<file path="src/rtl/fifo_stream_drain.sv">
// Read-side drain engine: pops cmd_len words from a show-ahead FIFO onto a valid/ready stream.
// Latency: a word popped at edge N is on m_valid after edge N; 1 word/cycle sustained.
// Backpressure: m_ready low fills a 2-entry buffer, then pops stall (no m_ready->fifo_rd_en path).
// Optional macro FIFO_DRAIN_TIMEOUT_EN adds a starvation timeout and the timeout_err port.
module fifo_stream_drain #(
  parameter int DATA_WIDTH     = 8,
  parameter int LEN_WIDTH      = 8,
  parameter int TIMEOUT_CYCLES = 256
) (
  input  logic                  clk,
  input  logic                  rst,
  input  logic                  cmd_valid,
  output logic                  cmd_ready,
  input  logic [LEN_WIDTH-1:0]  cmd_len,
  output logic                  fifo_rd_en,
  input  logic [DATA_WIDTH-1:0] fifo_data,
  input  logic                  fifo_empty,
  output logic                  m_valid,
  input  logic                  m_ready,
  output logic [DATA_WIDTH-1:0] m_data,
  output logic                  m_last,
  output logic                  busy,
`ifdef FIFO_DRAIN_TIMEOUT_EN
  output logic                  done,
  output logic                  timeout_err
`else
  output logic                  done
`endif
);

  typedef enum logic [1:0] {
    IDLE  = 2'd0,
    DRAIN = 2'd1,
    FLUSH = 2'd2
  } state_t;

  state_t                state_q, state_d;
  logic [LEN_WIDTH-1:0]  remaining_q;
  logic [1:0]            occ_q;
  logic [DATA_WIDTH-1:0] head_data, tail_data;
  logic                  head_last, tail_last;
  logic                  done_q, done_d;
  logic                  cmd_fire, out_fire, pop, pop_last, abort;

  assign cmd_ready  = (state_q == IDLE) && !rst;
  assign cmd_fire   = cmd_valid && cmd_ready;
  assign m_valid    = (occ_q != 2'd0);
  assign out_fire   = m_valid && m_ready;
  assign m_data     = head_data;
  assign m_last     = head_last;
  assign busy       = (state_q != IDLE);
  assign done       = done_q;
  // Pop depends only on registered state and fifo_empty so the FIFO never sees m_ready timing.
  assign pop        = (state_q == DRAIN) && !fifo_empty && (remaining_q != '0) && (occ_q != 2'd2);
  assign fifo_rd_en = pop;
  assign pop_last   = (remaining_q == LEN_WIDTH'(1));

`ifdef FIFO_DRAIN_TIMEOUT_EN
  localparam int CNT_W = $clog2(TIMEOUT_CYCLES + 1);
  logic [CNT_W-1:0] starve_cnt;
  logic             starve;

  // Starved means nothing left to show downstream and nothing arriving from the FIFO.
  assign starve = (state_q == DRAIN) && fifo_empty && (occ_q == 2'd0);
  assign abort  = starve && (starve_cnt == CNT_W'(TIMEOUT_CYCLES - 1));

  // Count consecutive starved cycles; latch the error until the next command is accepted.
  always_ff @(posedge clk or posedge rst) begin
    if (rst) begin
      starve_cnt  <= '0;
      timeout_err <= 1'b0;
    end else begin
      starve_cnt <= starve ? starve_cnt + CNT_W'(1) : '0;
      if (abort)
        timeout_err <= 1'b1;
      else if (cmd_fire)
        timeout_err <= 1'b0;
    end
  end
`else
  assign abort = 1'b0;
`endif

  // Next-state and done-pulse decode.
  always_comb begin
    state_d = state_q;
    done_d  = 1'b0;
    case (state_q)
      IDLE: begin
        if (cmd_fire) begin
          if (cmd_len != '0)
            state_d = DRAIN;
          else
            done_d = 1'b1;
        end
      end
      DRAIN: begin
        if (abort) begin
          state_d = IDLE;
          done_d  = 1'b1;
        end else if (pop && pop_last) begin
          state_d = FLUSH;
        end
      end
      FLUSH: begin
        if (out_fire && head_last) begin
          state_d = IDLE;
          done_d  = 1'b1;
        end
      end
      default: state_d = IDLE;
    endcase
  end

  // State register, done pulse and remaining-word counter.
  always_ff @(posedge clk or posedge rst) begin
    if (rst) begin
      state_q     <= IDLE;
      done_q      <= 1'b0;
      remaining_q <= '0;
    end else begin
      state_q <= state_d;
      done_q  <= done_d;
      if (cmd_fire)
        remaining_q <= cmd_len;
      else if (abort)
        remaining_q <= '0;
      else if (pop)
        remaining_q <= remaining_q - LEN_WIDTH'(1);
    end
  end

  // Two-entry output buffer: head drives the stream, tail only fills while head is stalled.
  always_ff @(posedge clk or posedge rst) begin
    if (rst) begin
      occ_q     <= 2'd0;
      head_data <= '0;
      head_last <= 1'b0;
      tail_data <= '0;
      tail_last <= 1'b0;
    end else begin
      case (occ_q)
        2'd0: begin
          if (pop) begin
            head_data <= fifo_data;
            head_last <= pop_last;
            occ_q     <= 2'd1;
          end
        end
        2'd1: begin
          if (pop && out_fire) begin
            head_data <= fifo_data;
            head_last <= pop_last;
          end else if (pop) begin
            tail_data <= fifo_data;
            tail_last <= pop_last;
            occ_q     <= 2'd2;
          end else if (out_fire) begin
            occ_q <= 2'd0;
          end
        end
        2'd2: begin
          if (out_fire) begin
            head_data <= tail_data;
            head_last <= tail_last;
            occ_q     <= 2'd1;
          end
        end
        default: occ_q <= 2'd0;
      endcase
    end
  end

endmodule
</file>
<file path="config.mk">
export PLATFORM = asap7
export DESIGN_NAME = fifo_stream_drain
export DESIGN_NICKNAME = d
export VERILOG_FILES = /design/src/rtl/fifo_stream_drain.sv
export SDC_FILE = /design/constraint.sdc
export NUM_CORES = 1
export LEC_CHECK = 0
export ABC_AREA = 1
export ABC_CLOCK_PERIOD_IN_PS = 430
export BUFFER_PORTS_ARGS = -buffer_cell BUFx2_ASAP7_75t_R
export CAP_MARGIN = 15
export CORE_AREA = 1 1 8.1 8.3
export CORNER = TC
export DETAILED_ROUTE_END_ITERATION = 8
export DIE_AREA = 0 0 9.1 9.3
export GPL_TIMING_DRIVEN = 0
export HOLD_SLACK_MARGIN = 3.0
export PLACE_DENSITY = 0.85
export SYNTH_ARGS = -nofsm -noshare
export SYNTH_HDL_FRONTEND = slang
export SYNTH_SLANG_ARGS = --single-unit
</file>
<file path="constraint.sdc">
# times in ps, capacitances in fF
create_clock -name clk -period 430 [get_ports clk]
set_clock_uncertainty 15 [all_clocks]
set_input_delay 86 -clock clk [delete_from_list [all_inputs] [get_ports clk]]
set_output_delay 86 -clock clk [all_outputs]
set_load 2 [all_outputs]
</file>
# Yosys cells after proc, flatten, opt, wreduce, memory -nomap -nowiden
# Cells that the tools add are included.
[classes] mux=25 n_eq_ne=15 addsub=1 reduce_logical=23 bitwise_logic=1
[op_table] op="$mux 8" count=5
[op_table] op="$pmux 8 s3" count=1
[op_table] op="$mux 2" count=9
[op_table] op="$reduce_bool 8->1" count=2
[op_table] op="$ne 2x2->1 const B" count=7
[op_table] op="$pmux 2 s3" count=2
[op_table] op="$reduce_and 4->1" count=3
[op_table] op="$logic_and 1x1->1" count=9
[op_table] op="$eq 8x1->1 const B" count=1
[op_table] op="$sub 8x1->8 const B" count=1
[op_table] op="$mux 1" count=6
[op_table] op="$reduce_bool 2->1" count=3
[op_table] op="$eq 2x1->1 const B" count=2
[op_table] op="$eq 2x2->1 const B" count=2
[op_table] op="$logic_not 2->1" count=2
[op_table] op="$ne 2x1->1 const B" count=2
[op_table] op="$ne 3x3->1 const B" count=1
[op_table] op="$pmux 1 s3" count=1
[op_table] op="$reduce_and 3->1" count=1
[op_table] op="$reduce_bool 3->1" count=1
[op_table] op="$logic_not 1->1" count=2
[op_table] op="$pmux 1 s2" count=1
[op_table] op="$not 1->1" count=1
[totals] ff_bits=31 output_inout_bits=14 wordCells=73

# Longest topological paths before layout
# Gate-level depths: netlist of run 1.
[depth] depth_word=7 ltp_mapped=9

# Least setup slack after synthesis of run 1
# Ideal clock, no wire load.
[synth_timing] path_type="register -> register" startpoint="register remaining_q[0]" endpoint="register head_data[0] (netlist: m_data[0])" path_buffers=0 path_slack_ps=140.8 arrival_ps=250.8 required_time_ps=391.6 setup_ps=23.4 stages_incl_launch_ff=8 cell_sequence="DFFASRHQNx1 -> NAND2x2 -> NOR2x2 -> NAND2x2 -> NAND3x1 -> AOI21x1 -> NAND2x1 -> NAND2x2"
[synth_between] elab_chain_cells=6 elab_cells_between_ends=7 classes_between="eq/ne (2); reduce/logical (5)"
[synth_rtl] element="start, declared" line="38" text="logic [LEN_WIDTH-1:0] remaining_q;"
[synth_rtl] element="start signal, assigned" line="125" text="remaining_q <= cmd_len;"
[synth_rtl] element="start signal, assigned" line="129" text="remaining_q <= remaining_q - LEN_WIDTH'(1);"
[synth_rtl] element="$reduce_bool 8->1 *" line="54" text="assign pop = (state_q == DRAIN) && !fifo_empty && (remaining_q != '0) && (occ_q != 2'd2);"
[synth_rtl] element="$logic_and 1x1->1 * (2 in a row)" line="54"
[synth_rtl] element="$logic_and 1x1->1" line="151" text="if (pop && out_fire) begin"
[synth_rtl] element="$ne 2x2->1 (no line)"
[synth_rtl] element="$reduce_and 4->1 (no line) *"
[synth_rtl] element="end signal, assigned" line="145" text="head_data <= fifo_data;"
[synth_rtl] element="end signal, assigned" line="152" text="head_data <= fifo_data;"
[synth_rtl] element="end signal, assigned" line="164" text="head_data <= tail_data;"
[synth_rtl] element="end, declared" line="40" text="logic [DATA_WIDTH-1:0] head_data, tail_data;"
# Mark *: on every way between the ends. The rest lies on a longest branch, timed or not.
# A chain may end at the register's enable or synchronous reset.

# Final worst setup path of run 1
[layout_timing] startpoint="register remaining_q[0]" endpoint="output port fifo_rd_en"
[layout_between] elab_chain_cells=3
[layout_rtl] element="$reduce_bool 8->1" line="54"
[layout_rtl] element="$logic_and 1x1->1 (2 in a row)" line="54"
[layout_rtl] element="end, declared" line="15" text="output logic fifo_rd_en,"
# No other way between the ends.

==> results.txt, run 1 <==
Run status: completed
WL M4: 51 um
Top Ports: 35
Hold Crit Class: in2reg
Largest net degree at the start of global routing: 32
Reg2reg start: remaining_q[0]$_DFFE_PP0P_
Async SR Flop Fraction: 1.00
Max Cap Violations: 0
Clock transition at the registers of the reported paths: 30 ps
Remaining DRCs: 0
Most frequent cell after synthesis: INVx1
Setup tns final: 0 ps
Syn Area/Cell: 0.129 um^2
Post-Synthesis Cells: 232
Antenna Cells: 0
Initial DRC Count: 34
Post-synth cell types: 27
Bufs on Longest Clock Path: 2
Synthesized area: 29.9 um^2
Core Area: 49.7 um^2
Worst skew pair latency: 51 ps
Period Utilization, post-route: 0.841
Hpwl dp: 390 um
Register area share after synthesis: 0.393
CTS tree: done
Port Buf Inserts: 34
# hold bufs at CTS: 0
Area growth syn-to-layout: 20.2%
Critical path endpoint category: output pin
Number of routed nets with antenna violations: 0
Max Clk Rate: 2.77 GHz
Worst Setup EP: fifo_rd_en
Post-CTS Setup Bufs: 0
Hold violation count in the final report: 0
Leak: 23.5 nW
Cell depth of the worst flop-to-flop path: 7
Setup violators final: 0
Worst-Margin Slew: 263 ps
Tmin final: 362 ps
Synth Flop Type: DFFASRHQNx1
Share of layout cells above drive strength 1: 0.238
Design Power: 456 uW
Drt pass-1 iters: 3
Yosys top cell area share: 0.393
GRT Residual Overflow: 0
Fin. max-slew vios: 0
First-pass GRT wire length: 847 um
Worst slew margin: 0.178
Final Wtd Congestion: 0.518
Most frequent cells after synthesis: 45 x INVx1, 31 x DFFASRHQNx1, 27 x NOR2x1, 26 x AOI21x1, 24 x NAND2x1
CP Launch Type: register
H-Tree Depth: 2
Drt total wl: 488 um
Initial Util: 0.602
CTS buffer count: 5
Reg2reg end: m_data[2]$_DFFE_PP0P_
Wire length per cell: 1.37 um
WL M3: 225 um
Critical path launch point: remaining_q[0]$_DFFE_PP0P_
Leading area contributor after synthesis: DFFASRHQNx1
R2R setup slack: 119 ps
Root Driver: BUFx2
Synthesized flop and latch total: 31
Power Density: 12700 nW/um^2
Crit path max fanout: 6
Peak VDD IR: 2.70 mV
Vias in the first global route: 1974
Critical path type: reg2out
Final nets: 324
RSZ-0062 raised after global routing: false
Synth top area cells: DFFASRHQNx1 39%, AOI21x1 10%, NOR2x1 7.9%
Total GRT Usage: 0.0788
CTS resizes: 0
Yosys Warn Count: 1
Row count: 26
Req. time, crit path: 329 ps
Clock Sinks: 31
Wire length on M2: 184 um
Die height: 9.30 um
WP data arrival: 261 ps
Die area: 84.6 um^2
Routed via count: 2074
Chip Width: 9.10 um
DR vias/cell: 5.84
==> layout make-up <==
| type | instances | area, um^2 |
|---|---|---|
| Sequential cell | 31 | 11.8 |
| Timing Repair Buffer | 34 | 2.48 |
| Clock buffer | 7 | 0.744 |
| Tie cell | 31 | 1.36 |
| Tap cell | 52 | 1.52 |
| Inverter | 47 | 2.11 |
| Fill cell | 281 | 13.7 |
| Buffer | 8 | 0.744 |
| Multi-Input combinational cell | 145 | 15.2 |
==> registers in the layout, indices dropped and copies added, names as in the netlist <==
signal and cells:
done 1, state_q 2, tail_data 8, occ_q 2, tail_last 1, remaining_q 8
m_data 8, m_last 1
==> stage by stage <==
step	hold slack, ps	utilization	worst slack (ps)	cell area [um^2]	std cells
after floorplan	41.3	-	141	31.2	262
after global placement	43.2	0.709	125	35.2	348
after detailed placement	45.1	0.709	122	35.2	348
after CTS	35.0	0.724	66.5	35.9	355
after global routing	33.5	0.724	55.0	35.9	355
final	34.9	0.724	68.4	35.9	355
==> how the worst min path moves through the flow <==
stage                                     from                         end  slack [ps]  cells past startpoint
floorplan           remaining_q[7]$_DFFE_PP0P_  remaining_q[7]$_DFFE_PP0P_          41                      1
finish                            fifo_data[5]    tail_data[5]$_DFFE_PP0P_          35                      3
detailed placement  remaining_q[7]$_DFFE_PP0P_  remaining_q[7]$_DFFE_PP0P_          45                      1
CTS                               fifo_data[5]    tail_data[5]$_DFFE_PP0P_          35                      3
global placement    remaining_q[7]$_DFFE_PP0P_  remaining_q[7]$_DFFE_PP0P_          43                      1
global route                      fifo_data[3]    tail_data[3]$_DFFE_PP0P_          34                      3
==> per-layer routing <==
layer  global-route usage  vias to the layer above  share of wire
M1                      -                      832              -
M2                  0.188                     1111           0.38
M3                  0.139                      105           0.46
M4                 0.0307                       26           0.10
M5                 0.0330                        0          0.055
M6                      0                        0              0
M7                      0                        -              0
==> where the power goes <==
part	internal, mW	switching, mW	leakage (nW)
Combinational	0.0922	0.145	17.2
Sequential	0.134	0.0285	5.43
Clock	0.0293	0.0276	0.887
==> cell families (layout without fill, tap and decap cells) <==
family	after synthesis	after routing	synth area share
flip-flops	31	31	0.393
other	1	31	0.00146
AND/OR/NAND/NOR	78	78	0.259
XOR/XNOR	1	1	0.00537
buffers and inverters	55	96	0.0956
AO/OA/AOI/OAI	66	66	0.245
==> cell usage in the layout (no fill, tap or decap), types with 2 or more instances in the layout <==
master       instances
OA21x2               2
NAND2x2             12
OAI21x1             18
AND2x2               3
AO21x1              15
BUFx3                3
INVx1               45
DFFASRHQNx1         31
NOR2x2               2
NOR2x1              27
AND3x1               5
TIEHIx1             31
OR4x1                2
NAND2x1             24
AOI21x1             26
BUFx2               42
OAI22x1              3
==> critical path, cell delays in order (launching register included) <==
cell         delay [ps]
DFFASRHQNx1          83
NAND2x2              33
NOR2x2               27
AOI21x1              34
BUFx2                32
No activity file was read; power rests on OpenSTA's default activity.
==> run 2: changes to the inputs <==
ABC_CLOCK_PERIOD_IN_PS = 380   (was 430)
CORE_AREA = 1 1 8.4 8.6   (was 1 1 8.1 8.3)
DIE_AREA = 0 0 9.4 9.6   (was 0 0 9.1 9.3)
PLACE_DENSITY = 0.79   (was 0.85)
clock period = 380 ps   (was 430 ps; I/O delays follow)
==> results.txt, run 2 (synthesized netlist as in run 1, its figures left out) <==
Run status: completed
Largest net degree at the start of global routing: 32
RSZ-0062 raised after global routing: false
Req. time, crit path: 289 ps
Slowest CP cell: DFFASRHQNx1
Total GRT Usage: 0.0738
Routed via count: 2091
Wire length per cell: 1.41 um
Vias in the first global route: 1959
Row count: 27
Wire length on M2: 192 um
Share of layout cells above drive strength 1: 0.238
CTS resizes: 0
Crit path max fanout: 6
WL M3: 233 um
Top Ports: 35
Chip Width: 9.40 um
Cell depth of the worst flop-to-flop path: 7
Critical path endpoint category: output pin
Max Clk Rate: 2.82 GHz
Setup violators final: 0
Worst Setup EP: fifo_rd_en
Initial Util: 0.558
Commonest non-fill, non-tap cells in the layout: 45 x INVx1, 42 x BUFx2, 31 x DFFASRHQNx1, 31 x TIEHIx1, 27 x NOR2x1
Core Area: 53.5 um^2
Tmin final: 354 ps
Hold violation count in the final report: 0
Drt total wl: 502 um
Power Density: 14300 nW/um^2
Peak VDD IR: 2.89 mV
Die area: 90.2 um^2
Post-CTS Setup Bufs: 0
DR vias/cell: 5.86
Period Utilization, post-route: 0.932
Critical path's largest stage delay: 83 ps
Final nets: 324
Hold Crit Class: in2reg
Remaining DRCs: 0
Reg2reg end: m_data[6]$_DFFE_PP0P_
Critical path launch point: remaining_q[0]$_DFFE_PP0P_
Crit-path cells: NAND2x2, NOR2x2, AOI21x1, BUFx2
Number of routed nets with antenna violations: 0
Layout fillers: 322
Critical path type: reg2out
Bufs on Longest Clock Path: 2
Antenna Cells: 0
Setup tns final: 0 ps
GRT Residual Overflow: 0
Worst slew margin: 0.148
Top Metal Used: M5
CP Launch Type: register
Worst-Margin Slew: 273 ps
Leak: 23.5 nW
Max Cap Violations: 0
Drt pass-1 iters: 2
Area growth syn-to-layout: 20.4%
Reg2reg start: remaining_q[0]$_DFFE_PP0P_
First-pass GRT wire length: 843 um
Most common cell after layout, fill and taps aside: INVx1
Port Buf Inserts: 34
Hpwl dp: 395 um
Clock Sinks: 31
Final Wtd Congestion: 0.509
Initial DRC Count: 31
WL M4: 46 um
H-Tree Depth: 2
WP data arrival: 263 ps
CTS buffer count: 5
# hold bufs at CTS: 0
Hold_ws: 24.0 ps
CTS tree: done
Fin. max-slew vios: 0
Worst skew pair latency: 50 ps
Die height: 9.60 um
Root Driver: BUFx2
Clock transition at the registers of the reported paths: 31 ps
R2R setup slack: 67 ps
[run 2: cell counts in the layout (fill, tap and decap cells not counted)]
No cell type changed its count.
[run 2: worst min-delay path by stage]
stage                                    start                         end  slack, ps  depth (start not counted)
floorplan           remaining_q[7]$_DFFE_PP0P_  remaining_q[7]$_DFFE_PP0P_         41                          1
global placement    remaining_q[7]$_DFFE_PP0P_  remaining_q[7]$_DFFE_PP0P_         43                          1
detailed placement  remaining_q[7]$_DFFE_PP0P_  remaining_q[7]$_DFFE_PP0P_         44                          1
CTS                               fifo_data[3]    tail_data[3]$_DFFE_PP0P_         24                          3
global route                      fifo_data[3]    tail_data[3]$_DFFE_PP0P_         22                          3
finish                            fifo_data[3]    tail_data[3]$_DFFE_PP0P_         24                          3
[run 2: area by class of cell]
cell class                      instances  area [um^2]  share of cell area
Sequential cell                        31         11.8               0.326
Timing Repair Buffer                   34         2.48              0.0689
Clock buffer                            7        0.744              0.0207
Inverter                               47         2.11              0.0587
Tap cell                               54         1.57              0.0437
Tie cell                               31         1.36              0.0377
Multi-Input combinational cell        145         15.2               0.423
Buffer                                  8        0.744              0.0207
[run 2: per-layer routing]
layer | GRT usage | vias up
M5 | 0.0312 | 0
M7 | 0 | -
M6 | 0 | 0
M4 | 0.0242 | 29
M2 | 0.167 | 1110
M3 | 0.139 | 120
M1 | - | 832
[run 2: critical path: cells and delay by family, from the launching register on]
| kind | cells | cell delay, ps |
|---|---|---|
| flops | 1 | 83 |
| simple gates | 2 | 61 |
| compound gates | 1 | 36 |
| buf+inv | 1 | 33 |
[run 2: through the flow]
stage | power, mW | cells | area (um^2) | setup slack [ps] | utilization
6_report | 0.516 | 357 | 36.0 | 25.7 | 0.672
5_1_grt | 0.537 | 357 | 36.0 | 13.9 | 0.672
4_1_cts | 0.519 | 357 | 36.0 | 22.7 | 0.672
3_5_place_dp | 0.456 | 350 | 35.3 | 67.3 | 0.658
3_3_place_gp | 0.452 | 350 | 35.3 | 71.7 | 0.658
2_1_floorplan | 0.412 | 262 | 31.2 | 90.8 | -
[run 2: power by group]
part           total, mW  switching (mW)  internal [mW]
combinational      0.268           0.164          0.104
sequential         0.183          0.0318          0.151
clock             0.0649          0.0318         0.0331
total              0.516           0.227          0.289
==> run 3: changes to the inputs <==
CORE_AREA = 1 1 9 10.8   (was 1 1 8.4 8.6)
DIE_AREA = 0 0 10 11.8   (was 0 0 9.4 9.6)
GPL_TIMING_DRIVEN = not set   (was 0)
PLACE_DENSITY = not set   (was 0.79)
==> results.txt, run 3 (synthesized netlist as in run 1, its figures left out) <==
Run status: completed
# hold bufs at CTS: 0
Critical path endpoint category: output pin
Clock transition at the registers of the reported paths: 33 ps
Most common cell after layout, fill and taps aside: INVx1
Drt total wl: 502 um
Cell depth of the worst flop-to-flop path: 7
First-pass GRT wire length: 885 um
Crit path buf inv count: 2
Die height: 11.8 um
Bufs on Longest Clock Path: 2
Leak: 23.1 nW
Placed Cells: 364
Hold Startpoint: fifo_data[4]
Max Clk Rate: 2.85 GHz
Antenna Cells: 0
Root Driver: BUFx2
Routed via count: 2004
Largest net degree at the start of global routing: 32
CP Launch Type: register
Final Wtd Congestion: 0.516
Setup violators final: 0
Worst slew margin: 0.640
Setup tns final: 0 ps
Req. time, crit path: 289 ps
H-Tree Depth: 2
Share of layout cells above drive strength 1: 0.230
WP data arrival: 260 ps
Final nets: 320
Reg2reg start: remaining_q[0]$_DFFE_PP0P_
Total GRT Usage: 0.0582
Worst-Margin Slew: 115 ps
Hold-critical path depth: 3
Layout fillers: 448
Hold Crit Class: in2reg
Commonest non-fill, non-tap cells in the layout: 45 x INVx1, 39 x BUFx2, 31 x DFFASRHQNx1, 31 x TIEHIx1, 27 x NOR2x1
Crit path max fanout: 7
Peak VDD IR: 2.78 mV
Max Cap Violations: 0
CTS tree: done
Power Density: 14400 nW/um^2
Reg2reg end: remaining_q[2]$_DFFE_PP0P_
Port Buf Inserts: 34
CTS buffer count: 5
WL M4: 36 um
DR vias/cell: 5.39
Hold violation count in the final report: 0
Hpwl dp: 397 um
Top Ports: 35
Number of routed nets with antenna violations: 0
CP top delay family: flip-flops
Vias in the first global route: 1915
Remaining DRCs: 0
Fin. max-slew vios: 0
Design Power: 524 uW
R2R setup slack: 63 ps
Worst skew pair latency: 51 ps
Tmin final: 351 ps
Initial Util: 0.387
Die area: 118 um^2
Period Utilization, post-route: 0.924
Post-CTS Setup Bufs: 0
Fin cells: 372
GRT Residual Overflow: 0
Critical path's largest stage delay: 101 ps
Wire length per cell: 1.35 um
CP most frequent cell: AOI21x1
Clock Sinks: 31
Hold_ws: 22.8 ps
Hold EP: tail_data[4]$_DFFE_PP0P_
CTS resizes: 0
Chip Width: 10 um
Core Area: 77.2 um^2
RSZ-0062 raised after global routing: false
Slowest CP cell: DFFASRHQNx1
Critical path type: reg2out
Initial DRC Count: 32
Crit-path cells: INVx4, AOI21x1, NAND2x1, AOI21x1, BUFx2
Area growth syn-to-layout: 21.7%
WL M3: 259 um
Row count: 36
Drt pass-1 iters: 2
Wire length on M2: 183 um
-- run 3: changes by cell type in the layout (fill, tap and decap cells not counted), sizes merged --
| cell | change |
|---|---|
| BUF | -3 |
-- run 3: final cells by class --
type | count | area (um^2) | share of cell area
clock buffer | 8 | 0.977 | 0.0269
inverter | 47 | 2.11 | 0.0581
multi-input combinational | 145 | 15.2 | 0.419
sequential | 31 | 11.8 | 0.323
tap | 72 | 2.10 | 0.0577
tie | 31 | 1.36 | 0.0373
timing repair buffer | 38 | 2.83 | 0.0778
-- run 3: power by group --
group | internal [mW] | switching [mW] | total (mW)
logic | 0.100 | 0.158 | 0.258
registers | 0.151 | 0.0347 | 0.186
clock network | 0.0462 | 0.0345 | 0.0807
-- run 3: stage by stage --
step / cell area, um^2 / setup WS, ps / utilization
after floorplan: 31.2 / 90.8 / -
after global placement: 35.4 / 65.3 / 0.459
after detailed placement: 35.4 / 61.7 / 0.459
after CTS: 36.4 / 25.4 / 0.471
after global routing: 36.4 / 16.1 / 0.471
final: 36.4 / 28.8 / 0.471
-- run 3: how the worst max path moves through the flow --
stage | from | to | slack, ps | cells after the start
after global placement | remaining_q[0]$_DFFE_PP0P_ | remaining_q[5]$_DFFE_PP0P_ | 65 | 7
after CTS | remaining_q[0]$_DFFE_PP0P_ | fifo_rd_en | 25 | 4
after floorplan | remaining_q[0]$_DFFE_PP0P_ | m_data[0]$_DFFE_PP0P_ | 91 | 7
final | occ_q[1]$_DFFE_PP0P_ | fifo_rd_en | 29 | 5
after global routing | remaining_q[0]$_DFFE_PP0P_ | fifo_rd_en | 16 | 4
after detailed placement | remaining_q[0]$_DFFE_PP0P_ | remaining_q[2]$_DFFE_PP0P_ | 62 | 7
-- run 3: per-layer routing --
layer	vias up	GRT usage	share of wire
M1	825	-	-
M2	1085	0.119	0.36
M3	69	0.122	0.52
M4	25	0.0215	0.072
M5	0	0.0220	0.044
M6	0	0	0
M7	-	0	0
-- run 3: worst reg2reg max path: stages (launching register included) --
cell         delay (ps)
DFFASRHQNx1          83
NAND2x2              33
NOR2x2               27
NAND2x2              23
NAND2x1              16
NAND2x1              56
NOR2x1               31
AOI21x1              17
